**src/rtl/cpu_pkg.sv**
```systemverilog
// Shared CPU definitions used by the writeback stage and its load aligner:
// write-back source select, load funct3 encodings, writeback FSM states,
// and a helper that classifies illegal / misaligned loads.
package cpu_pkg;

    localparam int XLEN = 32;

    typedef enum logic [1:0] {
        WB_ALU  = 2'b00,
        WB_LINK = 2'b01,
        WB_LOAD = 2'b10,
        WB_NONE = 2'b11
    } wb_select_e;

    typedef enum logic [2:0] {
        LF_LB  = 3'b000,
        LF_LH  = 3'b001,
        LF_LW  = 3'b010,
        LF_LBU = 3'b100,
        LF_LHU = 3'b101
    } load_funct_e;

    typedef enum logic {
        IDLE      = 1'b0,
        WAIT_LOAD = 1'b1
    } wb_state_e;

    // A load is illegal when its funct3 is unassigned or its byte offset
    // breaks natural alignment for the access size.
    function automatic logic load_is_illegal(input logic [2:0] funct,
                                             input logic [1:0] offset);
        logic illegal;
        illegal = 1'b0;
        case (funct)
            LF_LB, LF_LBU: illegal = 1'b0;
            LF_LH, LF_LHU: illegal = offset[0];
            LF_LW:         illegal = (offset != 2'b00);
            default:       illegal = 1'b1;
        endcase
        return illegal;
    endfunction

endpackage

```
**src/rtl/writeback_stage_load_aligner.sv**
```systemverilog
// load_aligner: picks the addressed byte / halfword out of an aligned
// memory word and sign- or zero-extends it according to the load funct3.
// Purely combinational.
module load_aligner
    import cpu_pkg::*;
(
    input  logic [2:0]      funct,
    input  logic [1:0]      offset,
    input  logic [XLEN-1:0] rdata,
    output logic [XLEN-1:0] data
);

    logic [7:0]             byte_u;
    logic [15:0]            half_u;
    logic signed [XLEN-1:0] byte_sx;
    logic signed [XLEN-1:0] half_sx;

    // Lane selection and extension of the loaded word
    always_comb begin
        byte_u = rdata[7:0];
        case (offset)
            2'd0: byte_u = rdata[7:0];
            2'd1: byte_u = rdata[15:8];
            2'd2: byte_u = rdata[23:16];
            2'd3: byte_u = rdata[31:24];
            default: byte_u = rdata[7:0];
        endcase
        half_u  = offset[1] ? rdata[31:16] : rdata[15:0];
        byte_sx = XLEN'($signed(byte_u));
        half_sx = XLEN'($signed(half_u));

        data = rdata;
        case (funct)
            LF_LB:   data = byte_sx;
            LF_LBU:  data = {{(XLEN-8){1'b0}}, byte_u};
            LF_LH:   data = half_sx;
            LF_LHU:  data = {{(XLEN-16){1'b0}}, half_u};
            LF_LW:   data = rdata;
            default: data = rdata;
        endcase
    end

endmodule

```
**src/rtl/writeback_stage.sv**
```systemverilog
// writeback_stage: final pipeline stage. Selects ALU result, link address
// or aligned load data and drives the register-file write port. Loads wait
// in WAIT_LOAD (stalling upstream) until memory returns data.
// Optional feature macro: WRITEBACK_BYPASS_EN adds fwd_valid/fwd_rd/fwd_data
// so operand fetch can bypass a same-cycle register-file write.
module writeback_stage #(
    parameter int XLEN     = 32,
    parameter int PC_WIDTH = 30
) (
    input  logic                clk,
    input  logic                reset,
    input  logic                clk_enable,
    input  logic                wb_valid,
    input  logic [1:0]          wb_select,
    input  logic [4:0]          wb_rd,
    input  logic [2:0]          load_funct,
    input  logic [XLEN-1:0]     alu_result,
    input  logic [PC_WIDTH-1:0] pc_s2,
    input  logic                mem_rvalid,
    input  logic [XLEN-1:0]     mem_rdata,
    output logic                stall,
    output logic                reg_we,
    output logic [4:0]          reg_rd,
    output logic [XLEN-1:0]     reg_data,
`ifdef WRITEBACK_BYPASS_EN
    output logic                fwd_valid,
    output logic [4:0]          fwd_rd,
    output logic [XLEN-1:0]     fwd_data,
`endif
    output logic                load_fault
);

    import cpu_pkg::*;

    wb_state_e         state, state_nxt;
    wb_select_e        sel;

    // Load context captured at accept time
    logic [4:0]        rd_q;
    logic [2:0]        funct_q;
    logic [1:0]        offset_q;

    logic              capture;
    logic              we_nxt;
    logic              fault_nxt;
    logic [4:0]        rd_nxt;
    logic [XLEN-1:0]   data_nxt;
    logic [XLEN-1:0]   load_data;
    logic [PC_WIDTH-1:0] link_pc;
    logic              load_illegal;

    assign sel          = wb_select_e'(wb_select);
    assign link_pc      = pc_s2 + PC_WIDTH'(1);
    assign load_illegal = load_is_illegal(load_funct, alu_result[1:0]);

    load_aligner u_load_aligner (
        .funct  (funct_q),
        .offset (offset_q),
        .rdata  (mem_rdata),
        .data   (load_data)
    );

    // FSM state register; reset wins over clk_enable so a pending load is dropped
    always_ff @(posedge clk) begin
        if (reset) begin
            state <= IDLE;
        end else if (clk_enable) begin
            state <= state_nxt;
        end
    end

    // Next-state: enter WAIT_LOAD on a legal load, leave it when data arrives
    always_comb begin
        state_nxt = state;
        case (state)
            IDLE: begin
                if (wb_valid && sel == WB_LOAD && !load_illegal) begin
                    state_nxt = WAIT_LOAD;
                end
            end
            WAIT_LOAD: begin
                if (mem_rvalid) begin
                    state_nxt = IDLE;
                end
            end
            default: state_nxt = IDLE;
        endcase
    end

    // Output decode: next values for the write port, fault pulse and load capture
    always_comb begin
        we_nxt    = 1'b0;
        fault_nxt = 1'b0;
        rd_nxt    = reg_rd;
        data_nxt  = reg_data;
        capture   = 1'b0;
        case (state)
            IDLE: begin
                if (wb_valid) begin
                    case (sel)
                        WB_ALU: begin
                            rd_nxt   = wb_rd;
                            data_nxt = alu_result;
                            we_nxt   = (wb_rd != 5'd0);
                        end
                        WB_LINK: begin
                            rd_nxt   = wb_rd;
                            data_nxt = {link_pc, 2'b00};
                            we_nxt   = (wb_rd != 5'd0);
                        end
                        WB_LOAD: begin
                            if (load_illegal) begin
                                fault_nxt = 1'b1;
                            end else begin
                                capture = 1'b1;
                            end
                        end
                        default: ;
                    endcase
                end
            end
            WAIT_LOAD: begin
                if (mem_rvalid) begin
                    rd_nxt   = rd_q;
                    data_nxt = load_data;
                    we_nxt   = (rd_q != 5'd0);
                end
            end
            default: ;
        endcase
    end

    // Registered write port, fault pulse and captured load context
    always_ff @(posedge clk) begin
        if (reset) begin
            reg_we     <= 1'b0;
            reg_rd     <= 5'd0;
            reg_data   <= '0;
            load_fault <= 1'b0;
            rd_q       <= 5'd0;
            funct_q    <= 3'd0;
            offset_q   <= 2'd0;
        end else if (clk_enable) begin
            reg_we     <= we_nxt;
            reg_rd     <= rd_nxt;
            reg_data   <= data_nxt;
            load_fault <= fault_nxt;
            if (capture) begin
                rd_q     <= wb_rd;
                funct_q  <= load_funct;
                offset_q <= alu_result[1:0];
            end
        end
    end

    assign stall = (state == WAIT_LOAD);

`ifdef WRITEBACK_BYPASS_EN
    // Same-cycle forwarding of the write the register file is about to take
    assign fwd_valid = reg_we & clk_enable;
    assign fwd_rd    = reg_rd;
    assign fwd_data  = reg_data;
`endif

endmodule

```
**config.mk**
```make
export PLATFORM = ihp-sg13g2
export DESIGN_NAME = writeback_stage
export DESIGN_NICKNAME = d
export VERILOG_FILES = /design/src/rtl/cpu_pkg.sv /design/src/rtl/writeback_stage_load_aligner.sv /design/src/rtl/writeback_stage.sv
export SDC_FILE = /design/constraint.sdc
export NUM_CORES = 1
export LEC_CHECK = 0
export CORE_AREA = 20 20 176 133
export CTS_CLUSTER_SIZE = 4
export DETAILED_ROUTE_END_ITERATION = 10
export DIE_AREA = 0 0 196 153
export DONT_BUFFER_PORTS = 1
export GPL_ROUTABILITY_DRIVEN = 0
export PLACE_DENSITY_LB_ADDON = 0.3
export SETUP_SLACK_MARGIN = 0.1
export SLEW_MARGIN = 20
export SYNTH_ARGS = -nofsm -noshare
export SYNTH_HDL_FRONTEND = slang
export SYNTH_SLANG_ARGS = --single-unit
```
**constraint.sdc**
```tcl
create_clock -name clk -period 1.7 [get_ports clk]
set_input_delay 0.34 -clock clk [delete_from_list [all_inputs] [get_ports clk]]
set_output_delay 0.34 -clock clk [all_outputs]
set_load 0.01 [all_outputs]
```
# Word-level counts from Yosys, hierarchy flattened
# Cells that the tools add are included.
# op_classes
addsub	1
n_eq_ne	16
muxes	27
n_bitwise	1
n_reduce_logical	16
# ops
cell	count
case mux 32 bit (2 select lines)	2
case mux 32 bit (4 select lines)	1
2-to-1 mux 32 bit	2
case mux 8 bit (4 select lines)	1
adder 30 x 1 -> 30 bit, second input constant	1
2-to-1 mux 16 bit	1
2-to-1 mux 5 bit	3
2-to-1 mux 1 bit	13
== test 3 bit, second input constant	4
case mux 5 bit (2 select lines)	1
nonzero test 5 bit	2
AND reduction 4 bit	2
== test 2 bit, second input constant	3
== test 3 x 1 -> 1 bit, second input constant	2
logical NOT 3 bit	2
inequality test 2 bit, second input constant	3
OR reduction 2 bit	3
== test 2 x 1 -> 1 bit, second input constant	2
logical NOT 2 bit	2
case mux 1 bit (2 select lines)	2
== test 3 x 2 -> 1 bit, second input constant	1
inequality test 3 x 1 -> 1 bit, second input constant	1
case mux 1 bit (3 select lines)	1
logical AND 1 bit	2
other kinds (4)	4
# word_totals
reg_bits	50
wordCells	69

# Depth between registers and ports, before layout
# Gate-level depths: netlist of the first run.
# logic_depth
word_depth	8
depth_mapped	9
ltp_nobuf	5

# Modules after synthesis
# A second synthesis of the first run with hierarchy kept.
# unflattened
cells_unflattened	549
area_unflattened_um2	7659.6
# by_module_without_submodules
mod	instances	cells_each	area_per_inst_um2
writeback_stage	1	445	6441.1
load_aligner	1	104	1218.5

# Least setup slack after synthesis of the first run
# OpenSTA, ideal clock, no wires.
# synth_timing
path_type	input -> register
startpoint	input pc_s2[0]
endpoint	register reg_data[21]
setup_ns	0.129
arrival_time_ns	1.197
required_time_ns	1.571
setup_slack_ns	0.373
cell_stages	8
path_cell_list	buf_8 > and4_1 > buf_8 > nand4_1 > buf_4 > o21ai_1 > nand4_1 > o21ai_1
# synth_between
elab_chain_len	4
# synth_lines
item	line_no	rtl
start: declaration	writeback_stage.sv:18	input logic [PC_WIDTH-1:0] pc_s2,
adder 30 x 1 -> 30 bit	writeback_stage.sv:53	assign link_pc = pc_s2 + PC_WIDTH'(1);
case mux 32 bit (2 select lines)	writeback_stage.sv:100	case (sel)
2-to-1 mux 32 bit	writeback_stage.sv:99	if (wb_valid) begin
case mux 32 bit (2 select lines)	writeback_stage.sv:97	case (state)
end signal: assignment	writeback_stage.sv:146	reg_data <= data_nxt;
end: declaration	writeback_stage.sv:24	output logic [XLEN-1:0] reg_data,
# Every way passes these cells. The select of a mux whose other input is x is not followed.
# A chain may end at the register's enable or synchronous reset.

# Worst setup path in the final report of the first run
# layout_timing
startpoint	register state, in the netlist stall
endpoint	register reg_data[5]
# layout_between
elab_chain_len	3
word_cells_on_any_way	6
# layout_lines
item	line_no	rtl
start: declaration	writeback_stage.sv:35	wb_state_e state, state_nxt;
start signal: assignment	writeback_stage.sv:68	state <= state_nxt;
inverter 1 bit	n/a	
inequality test 3 x 1 -> 1 bit (no source line) or inequality test 2 bit (tied branches)	n/a	
AND reduction 4 bit (no source line)	n/a	
# Several ways; a longest one is shown, not always the timed one.

==> results.txt, run 1 <==
In this run the most critical hold path is launched from reset. The number of different library cells used by synthesis comes to 36. The remaining number of nets flagged by the antenna check after routing is 0, and the depth of the worst register-to-register path is 8. For the number of nets in the layout, the log shows 758. The worst setup path is launched from a register. The number of antenna violations at the first check in global routing was 0. Maximum clock frequency: 702 MHz. The maximum fanout encountered on the critical timing path is 7, and the half-perimeter wire length after placement is 19.5 mm. TritonCTS built the clock tree. Adding up every negative setup slack in the final design gives 0 ns.

The cell count after synthesis came out at 589. The critical path is of the register to register type. The floorplan has 29 rows.

The clock edge transition at the registers on the reported setup and hold paths works out to 0.03 ns. The number of antenna diodes in the final layout is 0. Together, buffers and inverters on the worst path number 4. For the peak ir drop on the vdd network, the log shows 6.25 mV. The path class of the tightest hold or removal check is input port to register. The tools report the register area share after synthesis as 31.1%. The core region is 0.0170 mm². For the number of global-route vias before repair, the log shows 4470.

The largest buffer count on any clock path was 2. The worst hold path depth is 1. The total clock buffers created by CTS was 9; the tap cell count was 0. Power spread over the standard cell area amounts to 323 mW/mm². The category of the worst setup path capture point was a register. The worst register-to-register path ends at reg_data[5].

CTS built an H-tree with a depth of 3. For the pin with the worst max-slew slack, the measured transition is 0.353 ns. The worst endpoint required time came out at 1.76 ns. Sequential cell area in the final layout: 0.00245 mm².

The minimum clock period after layout is 1.43 ns, and the vias after detailed routing is 4535. 149 I/O pins were placed. The dominant delay contributor by cell family on the critical path is buffers and inverters. For this block, the routed nets add up to 23.2 mm of wire. In the routed design, unresolved DRC markers number 0. Count of cells resized by post-cts repair: 0.

The sum of overflow across all layers after global routing is 0, and the tightest slew margin relative to the limit is 85.9%. The reported leakage power was 574 nW. Entering global routing, the biggest net connects 39 pins.

Setup repair after global routing left no endpoint under its margin. Setup violations remaining at the end of the flow were counted as 0. In the final layout, the share of cells above drive strength 1 is 3.83%. The routed length per placed instance was 35.5 µm. Max-cap violations in this run came to 0. The number of hold buffers added after CTS was 0; the synthesis warning total was 1. The average size of a mapped cell is 13.4 µm².

The startpoint identified for the worst register-to-register timing path is stall. For this design, the sink count on the clock tree is 50. The largest single stage delay on the critical path is 0.28 ns. The slowest cell on the critical path is sg13g2_dfrbpq_1.

The first detailed-routing pass ran for 4 iterations. The endpoint of the worst hold path was load_fault. The most common flop cell mapped by yosys was sg13g2_dfrbpq_1.

The first global-routing pass estimated 34.0 mm of wire. For the worst setup path, the data arrival time is 1.48 ns. The period utilization is 83.8%, and the post-synthesis cell area is 0.00787 mm².

The die outline height came out at 153 µm. By instance count, the cell type seen most on the critical path is sg13g2_buf_1. In this run the post-CTS setup repair buffer count came out at 0.

The die covers 0.0300 mm². The worst setup slack after placement was 0.187 ns; the slack of the worst reg-to-reg path was 0.27 ns. Global routing consumed, over all layers together, 10.2% of the routing resources. After detailed routing, the number of vias per cell comes to 6.94. The tree is rooted in a sg13g2_buf_8. For the worst-skew pair, the clock arrives at the later sink with an insertion delay of 0.19 ns. The number of storage elements in the synthesis netlist works out to 50. The critical path goes through buf_1 > buf_1 > buf_1 > buf_1 > o21ai_1 > a21oi_1 > a22oi_1 > a21oi_1. The multi-input combinational cells in the finished layout cover a total of 0.00472 mm².

The hold violation count in the final report was 0; the floorplan die width was 196 µm. The worst-case clock skew is 0.00640 ns, and the post-synthesis to final-layout area growth is 5.69%. For this configuration, the core starts out at a cell density of 46.2%. Max-fanout violation count: 0. The quantity of I/O buffers inserted on ports is 0.

The layout has 1031 filler cells. The number of DRC markers in iteration 0 came out at 294. The flow ran to the end, and the final reports show no timing, DRC or antenna violations. The worst path meets setup with 0.275 ns of slack.

The final-report max-slew violation count is 0.
[power by group]
part	switching, mW	total [mW]	internal (mW)
clock	0.324	0.725	0.400
combinational	0.158	0.263	0.104
sequential	0.0388	1.70	1.66
total	0.521	2.68	2.16
[layer usage]
| layer | track usage, % | routed length (µm) | vias up |
|---|---|---|---|
| Metal1 | - | - | 2223 |
| Metal2 | 23.2 | 10700 | 2111 |
| Metal3 | 17.8 | 11500 | 189 |
| Metal4 | 0.207 | 879 | 12 |
| Metal5 | 0.184 | 216 | - |
[flip-flops by register name, summed over array words and instances (netlist names)]
| name | cells |
|---|---|
| reg_data | 32 |
| rd_q | 5 |
| reg_rd | 5 |
| funct_q | 3 |
| offset_q | 2 |
| load_fault | 1 |
| reg_we | 1 |
| stall | 1 |
[through the flow]
step | power, mW | hold WS (ns) | instance area (µm²) | std cells | utilization [%]
after detailed placement | 1.97 | 0.315 | 8070 | 638 | 47.4
after global placement | 1.96 | 0.308 | 8070 | 638 | 47.4
after CTS | 2.69 | 0.223 | 8320 | 653 | 48.8
final | 2.68 | 0.219 | 8320 | 653 | 48.8
after global routing | 2.77 | 0.224 | 8320 | 653 | 48.8
after floorplan | 1.91 | 0.287 | 8230 | 638 | -
[Yosys cell counts (2+ instances only)]
master	count	area share (%)
sg13g2_a21oi_1	43	5.0
sg13g2_or4_1	2	0.37
sg13g2_nand4_1	25	3.5
sg13g2_inv_1	17	1.2
sg13g2_a21o_1	22	3.6
sg13g2_and4_1	9	1.7
sg13g2_or2_1	3	0.35
sg13g2_xnor2_1	10	1.8
sg13g2_nand3_1	20	2.3
sg13g2_or2_2	2	0.28
sg13g2_nor2b_1	21	2.4
sg13g2_mux4_1	2	0.97
sg13g2_or3_1	10	1.6
sg13g2_buf_8	7	2.1
sg13g2_buf_2	10	1.2
sg13g2_mux2_1	13	3.0
sg13g2_nor4_1	5	0.69
sg13g2_nor2_1	46	4.2
sg13g2_or3_2	4	0.74
sg13g2_buf_1	32	3.0
sg13g2_dfrbpq_1	50	31
sg13g2_nor3_1	21	2.4
sg13g2_nand2_1	59	5.4
sg13g2_a22oi_1	11	1.5
sg13g2_o21ai_1	69	8.0
sg13g2_and3_1	4	0.65
sg13g2_a221oi_1	23	4.2
sg13g2_and2_1	18	2.1
sg13g2_nand2b_1	10	1.2
sg13g2_xor2_1	5	0.92
sg13g2_nand3b_1	4	0.65
sg13g2_buf_4	8	1.5
[cells by family (layout without fill, tap and decap cells)]
group / count (synthesis) / count (layout) / synth area share [%]
simple gates: 266 / 266 / 31.0
compound gates: 168 / 168 / 22.2
buf+inv: 74 / 89 / 8.85
flops: 50 / 50 / 31.1
xor+xnor: 15 / 15 / 2.77
mux: 15 / 15 / 3.97
other cells: 1 / 50 / 0.0922
[cell type report]
| cell class | count | area share (%) |
|---|---|---|
| Clock buffer | 9 | 2.55 |
| Clock inverter | 6 | 0.393 |
| Inverter | 17 | 1.11 |
| Multi-Input combinational cell | 464 | 56.7 |
| Sequential cell | 50 | 29.4 |
| Tie cell | 50 | 4.36 |
| Timing Repair Buffer | 57 | 5.43 |
[how the worst max path moves through the flow]
stage	startpoint	to	slack, ns	depth (start not counted)
floorplan	pc_s2[0]	reg_data[21]	0.37	8
global placement	pc_s2[12]	reg_data[27]	0.17	5
detailed placement	pc_s2[12]	reg_data[21]	0.19	6
CTS	stall	reg_data[5]	0.28	8
global route	stall	reg_data[5]	0.15	8
finish	stall	reg_data[5]	0.27	8
[cells in the final DEF (no fill, tap or decap), types with 18 or more instances in the layout]
| cell type | instances |
|---|---|
| sg13g2_inv_1 | 23 |
| sg13g2_buf_1 | 50 |
| sg13g2_a221oi_1 | 23 |
| sg13g2_nand3_1 | 20 |
| sg13g2_nor2_1 | 46 |
| sg13g2_a21oi_1 | 43 |
| sg13g2_o21ai_1 | 69 |
| sg13g2_a21o_1 | 22 |
| sg13g2_nor3_1 | 21 |
| sg13g2_nand4_1 | 25 |
| sg13g2_nor2b_1 | 21 |
| sg13g2_dfrbpq_1 | 50 |
| sg13g2_nand2_1 | 59 |
| sg13g2_tiehi | 50 |
| sg13g2_and2_1 | 18 |
(Power assumes the default switching activity.)
==> run 2, diff against run 1 <==
- clock period: 1.7 -> 1.35 ns (I/O delays scaled with it)
==> run 2 against run 1 <==
- clock power is 26% higher
- register-to-register slack worse by 0.13 ns
- clock skew is 0.0017 ns lower
- cell area is 2.7% higher
- clock-buffer cell count stayed put
- first-iteration DRC count is 1.4% lower
- core utilization is 1.3 points higher
- combinational power is 30% higher
- worst hold slack worse by 0.073 ns
- flip-flop and latch count stayed put
- die area stayed put
- total power is 26% higher
- largest cell class unchanged
==> results.txt, run 2 (synthesis results as in run 1) <==
The DRC violations left was 0 (unchanged). Number of nets in the layout: 778 (+2.6%). The logs give 88.7% (+2.8 points) for the tightest slew margin relative to the limit and 2 (unchanged) for the largest buffer count on any clock path.

The number of diodes is 0 (unchanged). The detailed router used layers up to and including Metal5. Vias after detailed routing: 4633 (+2.2%).

The sum of overflow across all layers after global routing was 0 (unchanged); the post-detailed-route via-to-cell ratio was 6.88 (-0.88%). The peak ir drop on the vdd network was 3.32 mV (-47%); the quantity of I/O buffers inserted on ports was 0 (unchanged). The tools report the first-pass GRT wire length as 33.4 mm (-1.8%).

Die outline height: 153 µm (unchanged). The core outline area came out at 0.0170 mm² (unchanged). Maximum fanout encountered on the critical timing path: 7 (unchanged). The minimum clock period after layout is 1.21 ns (-0.220 ns).

The fraction of final layout cells with drive strength greater than 1 is 7.43% (+3.6 points), and the starting density of the core is 46.2% (unchanged). The floorplan row count came out at 29 (unchanged). TritonCTS built the clock tree. The worst hold path depth came out at 1 (unchanged). The tools report the total wire length after detailed routing as 23.0 mm (-1.1%).

The flow ran to the end, and the final reports show no timing, DRC or antenna violations. The tools report the number of global-route vias before repair as 4445 (-0.56%). The slew at the pin closest to its max-slew limit was 0.284 ns (-0.0698 ns).

Post-synthesis to final-layout area growth: 8.53%. Half-perimeter wire length after placement: 19.5 mm (-0.39%). Type of the worst min-delay path: input port to register. The total die area was 0.0300 mm² (unchanged); the Metal3 wirelength from detailed routing was 11.3 mm (-0.98%). The run gives 937 µm (+6.6%) as the length of routed Metal4 wiring.

The run gives 149 (unchanged) as the total I/O pin count. Floorplan die width: 196 µm (unchanged). For the maximum clock frequency, the log shows 830 MHz (+18%). The top cell types in the final layout, fill and taps aside, are sg13g2_o21ai_1 (69), sg13g2_nand2_1 (58), sg13g2_buf_1 (54). For the number of H-tree levels, the log shows 3 (unchanged). The worst setup path category was register to register. The ratio of total power to cell area was 397 mW/mm² (+23%); the number of hold buffers added after CTS was 0 (unchanged).

The setup TNS after final layout came out at 0 ns (unchanged). In this run the clock root is driven by a sg13g2_buf_8. The largest registers in the layout are reg_data: 32 flops, rd_q: 5 flops, reg_rd: 5 flops. The total clock buffers created by CTS was 9 (unchanged). The data arrival time at the worst-slack endpoint was 1.27 ns (-0.21 ns); the clock latency at the later pin of the worst-skew pair was 0.18 ns (about the same). The tools report the number of antenna violations at the first check in global routing as 0 (unchanged). The worst endpoint required time came out at 1.41 ns (-0.35 ns). The number of detailed-routing iterations run before antenna repair was 4 (unchanged); the cell area after layout was 0.00854 mm² (+2.7%). Setup repair after global routing could not meet its margin everywhere. The run gives 0 (unchanged) as the hold violation count in the final report. The final-report max-slew violation count was 0 (unchanged); the worst-case clock skew was 0.00473 ns (-0.00166 ns). The number of fill cells in the layout is 1053 (+2.1%). The tools report the category of the worst setup path capture point as a register.

The reported leakage power was 556 nW (-3.1%); the remaining number of nets flagged by the antenna check after routing was 0 (unchanged). The number of DRC markers in iteration 0 came out at 290 (-1.4%). The post-detailed-placement cell area came out at 0.00820 mm² (+1.5%). The run gives 39 (unchanged) as the pin count of the biggest net entering global routing. Counting flops per register, the top entry is reg_data. The max-fanout violation count is 0 (unchanged), and the depth of the worst register-to-register path is 7 (-1). The tap cell count was 0 (unchanged); the Metal2 wire length was 10.6 mm (-0.84%). The routed length per placed instance came out at 34.1 µm (-4.0%). The tools report the number of setup violations in the final report as 0 (unchanged). The number of max-capacitance violations reported was 0 (unchanged). The run gives 9.96% (-0.23 points) as the overall track demand over capacity in global routing. STA classifies the critical path startpoint as a register. The most common cell after layout, fill and taps aside is sg13g2_o21ai_1. The clock edge transition at the registers on the reported setup and hold paths was 0.03 ns (about the same); the period utilization was 89.3% (+5.4 points). The clock sink total is 50 (unchanged), and the number of flip-flops in the largest register is 32 (unchanged).
==> run 2: layout make-up <==
type,instances,area (µm²),area share (%)
Tie cell,50,363,4.25
Clock buffer,9,212,2.49
Multi-Input combinational cell,464,4730,55.4
Timing Repair Buffer,77,655,7.67
Clock inverter,6,32.7,0.382
Sequential cell,50,2450,28.7
Inverter,17,92.5,1.08
==> run 2: layer usage <==
layer | up-vias | global-route usage [%]
Metal5 | - | 0
Metal4 | 17 | 0.0296
Metal3 | 209 | 17.7
Metal2 | 2137 | 22.6
Metal1 | 2270 | -
==> run 2: stage by stage <==
stage	cells	total power, mW	hold WS, ns	setup WS [ns]	utilization [%]
floorplan	638	2.41	0.287	0.100	-
global placement	652	2.48	0.310	0.0470	48.1
detailed placement	652	2.48	0.313	0.00436	48.1
CTS	668	3.39	0.154	0.106	49.6
global route	673	3.49	0.146	0.0766	50.1
finish	673	3.39	0.146	0.145	50.1
==> run 2: path summary, 6_finish.rpt <==
kind / from / to / slack (ns)
min reg2reg: reg_data[9] / reg_data[9] / 0.32
max reg2reg: offset_q[1] / reg_data[11] / 0.14
max: offset_q[1] / reg_data[11] / 0.14
min: reset / load_fault / 0.15
==> run 2: critical path, cell delays in order, from the launching register on <==
cell and delay [ns]:
sg13g2_dfrbpq_2 0.23, sg13g2_buf_1 0.17, sg13g2_buf_1 0.17, sg13g2_nor2b_1 0.05
sg13g2_a21o_1 0.11, sg13g2_a221oi_1 0.16, sg13g2_or3_1 0.13, sg13g2_o21ai_1 0.06
==> run 2: power breakdown <==
part | total [mW] | switching, mW | internal (mW)
combinational | 0.342 | 0.199 | 0.143
clock | 0.913 | 0.408 | 0.505
sequential | 2.14 | 0.0495 | 2.09
total | 3.39 | 0.656 | 2.73
==> run 2: repair_timing <==
item | CTS | global route
setup buffers | 1 | 5
endpoints found under the setup margin | 7 | 31
resized for setup | 4 | 15
pin swaps | 1 | 3
==> run 3, diff against run 2 <==
- SETUP_SLACK_MARGIN: 0.1 -> 0.15
==> run 3 against run 2 <==
- critical path depth down 1
- routed wire length up 2.4%
- setup slack worse by 0.0099 ns
- cell count up 1.3%
- combinational power up 3%
- critical endpoint is now reg_data[8]
- highest routed layer unchanged
==> results.txt, run 3 (synthesis results as in run 1) <==
The run finished with clean final reports. Worst-case clock skew: 0.00947 ns (+0.00474 ns). The worst setup slack after placement was 0.0104 ns (+0.00608 ns).

Die outline height: 153 µm (unchanged). The clock network power share is 27.1% (+0.2 points), and the number of H-tree levels is 3 (unchanged). The kind of launch point of the worst setup path is a register.

The hold violation count in the final report came out at 0 (unchanged). The run gives 62.6% (-0.4 points) as the fraction of power consumed by sequential logic. The tools report the reported leakage power as 551 nW (-0.90%). The part of the total power dissipated in combinational logic was 10.3% (+0.2 points); the max-fanout violation count was 0 (unchanged). Setup repair after global routing could not meet its margin everywhere.

The run gives 871 µm (-7.0%) as the length of routed Metal4 wiring. The routed length per placed instance is 34.5 µm (+1.1%). The clock edge transition at the registers on the reported setup and hold paths was 0.04 ns (about the same); the tap cell count was 0 (unchanged).

The tree is rooted in a sg13g2_buf_8. Ranked by flip-flop count, first place goes to reg_data. The final worst slack is 0.135 ns (-0.00989 ns), and the number of global-route vias before repair is 4543 (+2.2%). The minimum clock period after layout works out to 1.22 ns (+0.00989 ns).

The vias after detailed routing is 4620 (-0.28%), and the core outline area is 0.0170 mm² (unchanged). For the final-report max-slew violation count, the log shows 0 (unchanged). STA classifies the critical path endpoint as a register. The largest buffer count on any clock path is 2 (unchanged), and the clock sink total is 50 (unchanged). The depth of the worst register-to-register path was 6 (-1); the peak ir drop on the vdd network was 8.43 mV (+150%). The maximum fanout encountered on the critical timing path is 8 (+1), and the ratio of total power to cell area is 394 mW/mm² (-0.85%). The endpoint identified for the worst register-to-register timing path is reg_data[8]. Compared with the post-synthesis result, the final layout area differs by 10.1%. The tools report the number of DRC markers in iteration 0 as 267 (-7.9%). The switching power summed over all nets is 670 µW (+2.1%), and the worst hold path depth is 1 (unchanged).

The total die area is 0.0300 mm² (unchanged), and the quantity of I/O buffers inserted on ports is 0 (unchanged). The number of flip-flops in the largest register is 32 (unchanged), and the number of setup violations in the final report is 0 (unchanged). Worst endpoint required time: 1.41 ns (about the same). The data arrival time at the worst-slack endpoint came out at 1.28 ns (about the same). The fraction of final layout cells with drive strength greater than 1 is 8.21% (+0.78 points). The tools report the endpoint of the worst hold path as offset_q[1]. Remaining number of nets flagged by the antenna check after routing: 0 (unchanged).

The slack of the worst reg-to-reg path came out at 0.13 ns (about the same). Leaving out fill and tap cells, the most frequent cell in the layout is sg13g2_o21ai_1. The tightest slew margin relative to the limit is 89.4% (+0.71 points), and the total clock buffers created by CTS is 9 (unchanged). The tools report the number of diodes as 0 (unchanged). For the Metal2 wire length, the log shows 10.6 mm (+0.62%).

Worst setup path category: register to register. For the internal portion of total power, the log shows 2.74 mW (+0.19%). The tools report the hold path startpoint as reset. The run gives 46.2% (unchanged) as the starting density of the core. The clock latency at the later pin of the worst-skew pair came out at 0.18 ns (about the same). The slew at the pin closest to its max-slew limit was 0.266 ns (-0.0178 ns). The path class of the tightest hold or removal check is input port to register. The number of detailed-routing iterations run before antenna repair came out at 4 (unchanged). The sum of overflow across all layers after global routing was 0 (unchanged); the maximum clock frequency was 823 MHz (-0.81%). The tools report the overall track demand over capacity in global routing as 10.2% (+0.22 points). The worst register-to-register path begins at offset_q[1]. Cell area after layout: 0.00866 mm² (+1.4%). The worst hold-check slack was 0.150 ns (+0.00446 ns).

The logs give 39 (unchanged) for the pin count of the biggest net entering global routing and 29 (unchanged) for the floorplan row count. The DRC violations left came out at 0 (unchanged). The Metal3 wirelength from detailed routing came out at 11.8 mm (+4.3%).

The setup TNS after final layout was 0 ns (unchanged). The post-detailed-route via-to-cell ratio came out at 6.77 (-1.6%). In the final layout, the registers with the most flip-flops are reg_data: 32 flops, rd_q: 5 flops, reg_rd: 5 flops. The switching part of the total power was 19.6% (+0.30 points). The run gives 0.00826 mm² (+0.82%) as the post-detailed-placement cell area. The number of antenna violations at the first check in global routing is 0 (unchanged), and the floorplan die width is 196 µm (unchanged).

The number of max-capacitance violations reported is 0 (unchanged), and the first-pass GRT wire length is 34.0 mm (+1.9%). TritonCTS built the clock tree. Total wire length after detailed routing: 23.5 mm (+2.4%). Number of nets in the layout: 787 (+1.2%).

The period utilization came out at 90.0% (+0.73 points). Leaving out fill and tap cells, the most frequent cells in the layout are sg13g2_o21ai_1 (69), sg13g2_buf_1 (60), sg13g2_nand2_1 (58). The total I/O pin count was 149 (unchanged); the half-perimeter wire length after placement was 19.8 mm (+1.8%).
[run 3: metal layers]
metal | GRT usage, % | share of wire, %
Metal2 | 22.6 | 45
Metal3 | 18.2 | 50
Metal4 | 0.252 | 3.7
Metal5 | 0.138 | 0.74
[run 3: power groups by stage]
| stage | clock network (mW) | logic [mW] | registers, mW |
|---|---|---|---|
| after CTS | 0.937 | 0.333 | 2.14 |
| after global placement | 0 | 0.318 | 2.16 |
| after floorplan | 0 | 0.278 | 2.14 |
| final | 0.924 | 0.352 | 2.13 |
| after detailed placement | 0 | 0.328 | 2.16 |
| after global routing | 0.992 | 0.386 | 2.14 |
[run 3: worst max path at each step]
stage | startpoint | end | slack [ns] | cells after the start
floorplan | pc_s2[0] | reg_data[21] | 0.14 | 8
global placement | pc_s2[12] | reg_data[22] | 0.03 | 7
detailed placement | pc_s2[12] | reg_data[22] | 0.01 | 7
CTS | offset_q[1] | reg_data[17] | 0.14 | 5
global route | offset_q[1] | reg_data[20] | 0.08 | 7
finish | offset_q[1] | reg_data[8] | 0.13 | 6
[run 3: timing repair]
| item | CTS | global route |
|---|---|---|
| pin swaps | 0 | 24 |
| setup buffers | 2 | 6 |
| gates resized for setup | 7 | 20 |
| hold buffers | 0 | 0 |
| endpoints found under the setup margin | 19 | 44 |
[run 3: cell type report]
| class | instances | area [µm²] |
|---|---|---|
| tie | 50 | 363 |
| sequential | 50 | 2450 |
| clock inverter | 6 | 32.7 |
| timing repair buffer | 86 | 753 |
| fill | 1046 | 8380 |
| inverter | 17 | 94.3 |
| clock buffer | 9 | 212 |
| multi-input combinational | 464 | 4760 |
[run 3: critical path, cell delays in order (launching register included)]
cell	delay, ns
sg13g2_dfrbpq_2	0.22
sg13g2_buf_1	0.10
sg13g2_mux4_1	0.22
sg13g2_a21o_2	0.18
sg13g2_a221oi_1	0.18
sg13g2_nor4_2	0.08
sg13g2_a21o_1	0.11
[run 3: through the flow]
step	util, %	power [mW]	cells
final	50.8	3.41	682
after global routing	50.8	3.52	682
after CTS	50.1	3.41	676
after detailed placement	48.5	2.49	659
after global placement	48.5	2.47	659
after floorplan	-	2.41	638
